$ cat src/rtl/plab4_net_output_credit_arbiter.sv
`default_nettype none
// ============================================================================
//  Module   : plab4_net_output_credit_arbiter
//  Purpose  : Per-output-port controller for the ring router. Shares one
//             output channel among the input units with a round-robin
//             arbiter and tracks free-slot credits of the downstream input
//             buffer. The registered credit count (num_free) feeds the
//             adaptive route compute.
//  Ports    : clk           - clock, all state updates on rising edge
//             reset         - synchronous, active-low (0 = reset)
//             reqs          - request vector, bit i = input unit i
//             grants        - one-hot or zero grant vector (combinational)
//             out_val       - a flit crosses the channel this cycle
//             credit_return - downstream freed one buffer slot this cycle
//             num_free      - registered credit count
//             credit_err    - sticky credit-overflow flag (registered)
//  Config   : PLAB4_NET_OUTPUT_CREDIT_BYPASS_EN
//             When defined, a credit returned in cycle n can be spent by a
//             grant in the same cycle n (zero-credit bypass).
//  Revision : 1.0 - initial release
// ============================================================================

module plab4_net_output_credit_arbiter #(
    parameter  int p_num_reqs     = 3,
    parameter  int p_num_credits  = 2,
    localparam int c_credit_nbits = $clog2(p_num_credits + 1)
) (
    input  logic                      clk,
    input  logic                      reset,
    input  logic [p_num_reqs-1:0]     reqs,
    output logic [p_num_reqs-1:0]     grants,
    output logic                      out_val,
    input  logic                      credit_return,
    output logic [c_credit_nbits-1:0] num_free,
    output logic                      credit_err
);

    // Pointer width; a single requester still needs a one-bit pointer.
    localparam int c_ptr_nbits = (p_num_reqs > 1) ? $clog2(p_num_reqs) : 1;

    localparam logic [c_credit_nbits-1:0] c_cnt_max  = c_credit_nbits'(p_num_credits);
    localparam logic [c_credit_nbits-1:0] c_cnt_one  = c_credit_nbits'(1);
    localparam logic [c_ptr_nbits-1:0]    c_ptr_last = c_ptr_nbits'(p_num_reqs - 1);
    localparam logic [c_ptr_nbits-1:0]    c_ptr_one  = c_ptr_nbits'(1);

    // ------------------------------------------------------------------
    // State registers
    // ------------------------------------------------------------------
    logic [c_credit_nbits-1:0] cnt_q, cnt_d;
    logic [c_ptr_nbits-1:0]    ptr_q, ptr_d;
    logic                      err_q, err_d;

    // ------------------------------------------------------------------
    // Combinational arbitration
    // ------------------------------------------------------------------
    logic                   avail;
    logic                   found;
    logic [c_ptr_nbits-1:0] win_idx;
    int                     idx;

`ifdef PLAB4_NET_OUTPUT_CREDIT_BYPASS_EN
    // A credit arriving this cycle may be spent immediately.
    assign avail = (cnt_q != '0) | credit_return;
`else
    assign avail = (cnt_q != '0);
`endif

    // Search from ptr upward with wrap; the first asserted request wins.
    // Grants are forced low while reset is asserted so no flit leaves a
    // router that is being reset.
    always_comb begin
        grants  = '0;
        found   = 1'b0;
        win_idx = '0;
        idx     = 0;
        if (reset && avail) begin
            for (int i = 0; i < p_num_reqs; i++) begin
                idx = int'(ptr_q) + i;
                if (idx >= p_num_reqs) begin
                    idx = idx - p_num_reqs;
                end
                if (!found && reqs[idx]) begin
                    found       = 1'b1;
                    grants[idx] = 1'b1;
                    win_idx     = c_ptr_nbits'(idx);
                end
            end
        end
    end

    assign out_val = found;

    // ------------------------------------------------------------------
    // Next-state logic
    // ------------------------------------------------------------------
    always_comb begin
        ptr_d = ptr_q;
        cnt_d = cnt_q;
        err_d = err_q;

        // Priority moves to the unit just after the winner.
        if (found) begin
            ptr_d = (win_idx == c_ptr_last) ? '0 : (win_idx + c_ptr_one);
        end

        // cnt <= cnt - g + r. A simultaneous grant and return cancel, which
        // also covers the bypass case at cnt = 0 (count stays 0).
        unique case ({found, credit_return})
            2'b10: cnt_d = cnt_q - c_cnt_one;
            2'b01: begin
                if (cnt_q == c_cnt_max) begin
                    // Downstream returned more credits than it owns:
                    // saturate and flag it until the next reset.
                    err_d = 1'b1;
                end else begin
                    cnt_d = cnt_q + c_cnt_one;
                end
            end
            default: cnt_d = cnt_q;
        endcase
    end

    // ------------------------------------------------------------------
    // State register, synchronous active-low reset
    // ------------------------------------------------------------------
    always_ff @(posedge clk) begin
        if (!reset) begin
            cnt_q <= c_cnt_max;
            ptr_q <= '0;
            err_q <= 1'b0;
        end else begin
            cnt_q <= cnt_d;
            ptr_q <= ptr_d;
            err_q <= err_d;
        end
    end

    assign num_free   = cnt_q;
    assign credit_err = err_q;

endmodule

`default_nettype wire
$ cat config.mk
export PLATFORM = asap7
export DESIGN_NAME = plab4_net_output_credit_arbiter
export DESIGN_NICKNAME = d
export VERILOG_FILES = /design/src/rtl/plab4_net_output_credit_arbiter.sv
export SDC_FILE = /design/constraint.sdc
export NUM_CORES = 1
export LEC_CHECK = 0
export ABC_AREA = 1
export BUFFER_PORTS_ARGS = -buffer_cell BUFx2_ASAP7_75t_R
export CAP_MARGIN = 20
export CORE_AREA = 1 1 5.1 5.3
export CORNER = TC
export DETAILED_ROUTE_END_ITERATION = 8
export DIE_AREA = 0 0 6.1 6.3
export PLACE_DENSITY = 0.78
export SKIP_LAST_GASP = 1
export SLEW_MARGIN = 20
export SYNTH_ARGS = -nofsm -noshare
export SYNTH_HDL_FRONTEND = slang
export SYNTH_SLANG_ARGS = --single-unit
$ cat constraint.sdc
# times in ps, capacitances in fF
create_clock -name clk -period 416 [get_ports clk]
set_clock_uncertainty 10 [all_clocks]
set_input_delay 62.4 -clock clk [delete_from_list [all_inputs] [get_ports clk]]
set_output_delay 62.4 -clock clk [all_outputs]
set_load 0.5 [all_outputs]
==> results of run 1 <==
-- metal layers --
| layer | vias to the layer above | routed length [um] | GRT usage (%) | part of all wire, % |
|---|---|---|---|---|
| M6 | 0 | 0 | 0 | 0 |
| M4 | 9 | 11 | 3.10 | 9.3 |
| M5 | 0 | 8 | 2.39 | 6.8 |
| M3 | 25 | 57 | 7.73 | 48 |
| M2 | 282 | 40 | 8.11 | 34 |
| M1 | 242 | - | - | - |
| M7 | - | 0 | 0 | 0 |
-- layout by cell type (no fill, tap or decap), types with 2 or more instances in the layout --
cell,n
BUFx2,16
INVx1,9
AOI21x1,6
NOR2x1,4
NAND2x1,9
AND3x1,2
AND5x1,3
OA21x2,4
OAI21x1,6
AO21x1,3
DFFHQNx1,5
NAND3x1,3
-- sequential cells by signal (all words and copies together) (netlist names) --
| register | cells |
|---|---|
| ptr_q | 2 |
| credit_err | 1 |
| num_free | 2 |
-- power groups by stage --
| stage | Clock [mW] | Sequential (mW) | Combinational, mW |
|---|---|---|---|
| floorplan | 0 | 0.0199 | 0.0292 |
| global placement | 0 | 0.0226 | 0.0279 |
| detailed placement | 0 | 0.0227 | 0.0281 |
| CTS | 0.0154 | 0.0223 | 0.0282 |
| global route | 0.0165 | 0.0224 | 0.0294 |
| finish | 0.0152 | 0.0223 | 0.0279 |
-- stage by stage --
step           util [%]  cells  hold slack [ps]  setup slack (ps)
2_1_floorplan         -     67             55.5               132
3_3_place_gp       54.4    105             57.1              85.0
3_5_place_dp       54.4    105             57.7              80.4
4_1_cts            56.2    109             37.7              40.5
5_1_grt            56.2    109             35.9              29.0
6_report           56.2    109             37.8              41.8
-- critical path, stage by stage (launching register included) --
cell and delay (ps):
DFFHQNx1 80, INVx4 22, NAND2x1 34, NOR2x1 21, NOR2x1 14, NAND2x1 11, NAND2x1 21, OAI21x1 15
OAI21x1 18, INVx1 10, BUFx2 18
-- cells by family after synthesis --
family | after synthesis | share of synthesized area [%]
compound gates | 19 | 26.5
buf+inv | 17 | 19.4
flops | 5 | 18.7
simple gates | 26 | 35.4
-- final timing paths --
check	start	end	slack, ps	cells after the start
min reg2reg	credit_err	credit_err	57	2
max	ptr_q[1]	grants[0]	42	10
min	reset	credit_err	38	2
max reg2reg	ptr_q[1]	ptr_q[1]	150	9
-- layout make-up --
| type | instances | area [um^2] |
|---|---|---|
| clock buffers | 4 | 0.292 |
| fillers | 103 | 7.19 |
| inverters | 13 | 0.875 |
| multi-input cells | 45 | 4.84 |
| flip-flops and latches | 5 | 1.46 |
| well taps | 30 | 0.875 |
| repair buffers | 12 | 0.875 |
==> flow_summary.json, run 1 <==
{
  "postCtsHoldBufs": 0,
  "ant_nets": 0,
  "status": "finished clean",
  "htree_num_levels": 1,
  "tritoncts": "built",
  "place.gp.congestion": 0.465,
  "clkSlewWorstSetupHoldPaths_ps": 12,
  "critPathRequiredTime_ps": 344,
  "fin_crit_sh_pct": 89.9,
  "cts_resized": 0,
  "rsz0062_at_grt": "false",
  "syn_area_um2": 7.82,
  "synth_top_cells_by_area": "DFFHQNx1 (19%), NAND2x1 (10%), AOI21x1 (9.0%)",
  "timing_hold_violations_final": 0,
  "ys_top_cells_by_count": "INVx1 (9), NAND2x1 (9), AOI21x1 (6), OAI21x1 (6), DFFHQNx1 (5)",
  "std_cell_rows": 15,
  "grt_overflow": 0,
  "grt_first_pass_wirelength_um": 204,
  "p_leak_nw": 7.47,
  "ys_seq_area_share_pct": 18.7,
  "die_h_um": 6.30,
  "place_area_um2": 8.92,
  "num_vias": 558,
  "clockBufferDepth": 2,
  "clk_latency_ps": 35,
  "timing.final.max_slew_violations": 0,
  "nNetsFinal": 86,
  "coreArea_um2": 16.4,
  "synthFlopType": "DFFHQNx1",
  "max_slew.worst_pin.slew_ps": 95.4,
  "hold_path_class": "in -> reg",
  "clkPwrFrac_pct": 23.2,
  "critPathKind": "reg -> out",
  "netlist_instances": 67,
  "cts-root-buf": "BUFx2",
  "io_buffer_count": 12,
  "p_sw_mw": 0.0256,
  "setup_viol": 0,
  "fin_crit_ps": 374,
  "yosys_warnings": 1,
  "fp.dieArea_um2": 38.4,
  "max_freq_mhz": 2670,
  "ys_ff_latch": 5,
  "drv_cap": 0,
  "post-dp-hpwl_um": 104,
  "cts.sinks": 5,
  "netSwitchingFraction_pct": 39.2,
  "design_area_um2": 9.21,
  "grt_pass1_vias": 568,
  "p_per_area_mw_per_mm2": 7100,
  "finalWirelength_um": 118,
  "cp-end-kind": "primary output",
  "die_w_um": 6.10,
  "p_seq_share_pct": 34.1,
  "grt_max_degree": 8,
  "comb_power_share_pct": 42.7,
  "arrival_ps": 302,
  "relSlewSlack_pct": 70.2,
  "wl_per_cell_um": 1.08,
  "synth_top_cell_by_area": "DFFHQNx1",
  "finalSetupTns_ps": 0,
  "ys_types": 23,
  "avgSynthCellArea_um2": 0.117,
  "power_mw": 0.0654,
  "synth_async_sr_flop_share_pct": 0,
  "io_pins": 13,
  "drc": 0,
  "final_layout_size_suffix_gt1_share_pct": 34.2,
  "start_kind": "register",
  "syn_to_final_growth_pct": 17.9,
  "start_util_pct": 47.6,
  "numCtsBuffers": 3,
  "p_int_mw": 0.0398,
  "antennaDiodeCount": 0,
  "dr.pass1.iters": 2,
  "path_max_fanout": 6,
  "track_usage_pct": 4.29,
  "drtIter0Drc": 2,
  "syn_nets": 73,
  "cts_setup_buffers": 0,
  "netlist.area_leader.share_pct": 18.7,
  "ir_drop_mv": 2.55,
  "drt-vias-per-instance": 5.12
}
Power figures use the tool's default switching activity.
==> inputs of run 2 (changes only) <==
- clock period: 416 -> 490 ps (I/O delays scaled with it)
==> flow_summary.json, run 2 (synthesis gave the netlist of run 1 again) <==
{
  "cts.sinks": 5,
  "worstHoldStart": "reset",
  "n_fill_cell": 93,
  "numCtsBuffers": 3,
  "ir_drop_mv": 1.91,
  "coreArea_um2": 16.4,
  "p_per_area_mw_per_mm2": 6040,
  "critPathMaxStageDelay_ps": 81,
  "drtIter0Drc": 9,
  "drv_cap": 0,
  "htree_num_levels": 1,
  "nNetsFinal": 86,
  "path_max_fanout": 6,
  "std_cell_rows": 15,
  "place.gp.congestion": 0.463,
  "wl_m3_um": 57,
  "rr_worst_depth": 7,
  "hold_end": "credit_err",
  "num_vias": 564,
  "post-dp-hpwl_um": 102,
  "cp_common_cell": "NAND2x1",
  "wl_per_cell_um": 1.09,
  "path_buf_inv": 3,
  "finalWorstSetupSlack_ps": 104,
  "rsz0062_at_grt": "false",
  "die_h_um": 6.30,
  "critPathRequiredTime_ps": 407,
  "finalSetupTns_ps": 0,
  "r2r_setup_slack_ps": 223,
  "arrival_ps": 302,
  "drc": 0,
  "m4_length_um": 11,
  "finish.utilization_pct": 56.2,
  "holdPathStages": 2,
  "relSlewSlack_pct": 69.6,
  "power_mw": 0.0556,
  "r2r-start": "num_free[0]",
  "timing.final.max_slew_violations": 0,
  "start_util_pct": 47.6,
  "cp-end-kind": "primary output",
  "syn_to_final_growth_pct": 17.9,
  "grt_pass1_vias": 557,
  "ant_nets": 0,
  "cts_setup_buffers": 0,
  "clk_latency_ps": 36,
  "start_kind": "register",
  "timing_hold_violations_final": 0,
  "drt-vias-per-instance": 5.17,
  "clkSlewWorstSetupHoldPaths_ps": 12,
  "setup_viol": 0,
  "final_common_cell": "BUFx2",
  "critPathKind": "reg -> out",
  "antennaDiodeCount": 0,
  "multi_input_area_um2": 4.84,
  "max_slew.worst_pin.slew_ps": 97.3,
  "pre_cts_ws_ps": 144,
  "cts_resized": 0,
  "track_usage_pct": 4.48,
  "final_layout_size_suffix_gt1_share_pct": 34.2,
  "status": "finished clean",
  "hold_path_class": "in -> reg",
  "grt_first_pass_wirelength_um": 214,
  "m2_length_um": 42,
  "p_leak_nw": 7.47,
  "crit_chain": "INVx4, NAND2x1, NOR2x1, NOR2x1, NAND2x1, NAND2x1, OAI21x1, OAI21x1, INVx1, BUFx2",
  "seqCellArea_um2": 1.46,
  "postCtsHoldBufs": 0,
  "grt_max_degree": 8,
  "critPathTopFamily": "simple AND/OR/NAND/NOR gates",
  "max_freq_mhz": 2590,
  "fin_crit_sh_pct": 78.7,
  "dr.pass1.iters": 2,
  "final_cell_mix": "BUFx2 (16), INVx1 (9), NAND2x1 (9), AOI21x1 (6), OAI21x1 (6)",
  "fin_crit_ps": 386,
  "grt_overflow": 0,
  "tritoncts": "built",
  "critPathSlowestCell": "DFFHQNx1",
  "fp.dieArea_um2": 38.4,
  "finalWirelength_um": 119,
  "clockBufferDepth": 2,
  "die_w_um": 6.10,
  "io_buffer_count": 12,
  "io_pins": 13,
  "cts-root-buf": "BUFx2",
  "regToRegEndpoint": "num_free[1]"
}
[run 2: cell counts in the layout (fill, tap and decap cells not counted)]
Identical to the previous run, type by type.
[run 2: metal layers]
metal	global-route usage, %	share of wire, %	vias up
M5	2.61	5.9	0
M1	-	-	242
M3	7.89	48	27
M4	2.98	9.2	9
M7	0	0	-
M2	8.82	35	286
M6	0	0	0
[run 2: final cells by class]
class,instances,area share [%]
tap,30,9.49
clock buffer,4,3.16
timing repair buffer,12,9.49
inverter,13,9.49
sequential,5,15.8
multi-input combinational,45,52.5
[run 2: worst max path at each step]
stage | slack, ps | from | endpoint | cells past startpoint
after floorplan | 194 | ptr_q[1] | grants[1] | 10
after global placement | 145 | ptr_q[1] | grants[1] | 10
after detailed placement | 144 | ptr_q[1] | grants[1] | 10
after CTS | 103 | ptr_q[1] | grants[1] | 10
after global routing | 86 | ptr_q[1] | grants[1] | 10
final | 104 | ptr_q[1] | grants[1] | 10
[run 2: power breakdown]
group	leakage, nW	switching (mW)	internal, mW	total, mW
Combinational	6.07	0.0130	0.0107	0.0237
Sequential	1.12	0.00401	0.0149	0.0190
Clock	0.273	0.00484	0.00815	0.0130
[run 2: metrics by stage]
stage	cell area [um^2]	hold slack, ps	cells
finish	9.21	48.4	109
CTS	9.21	47.9	109
detailed placement	8.92	57.1	105
floorplan	7.81	56.2	67
global route	9.21	46.8	109
global placement	8.92	57.2	105
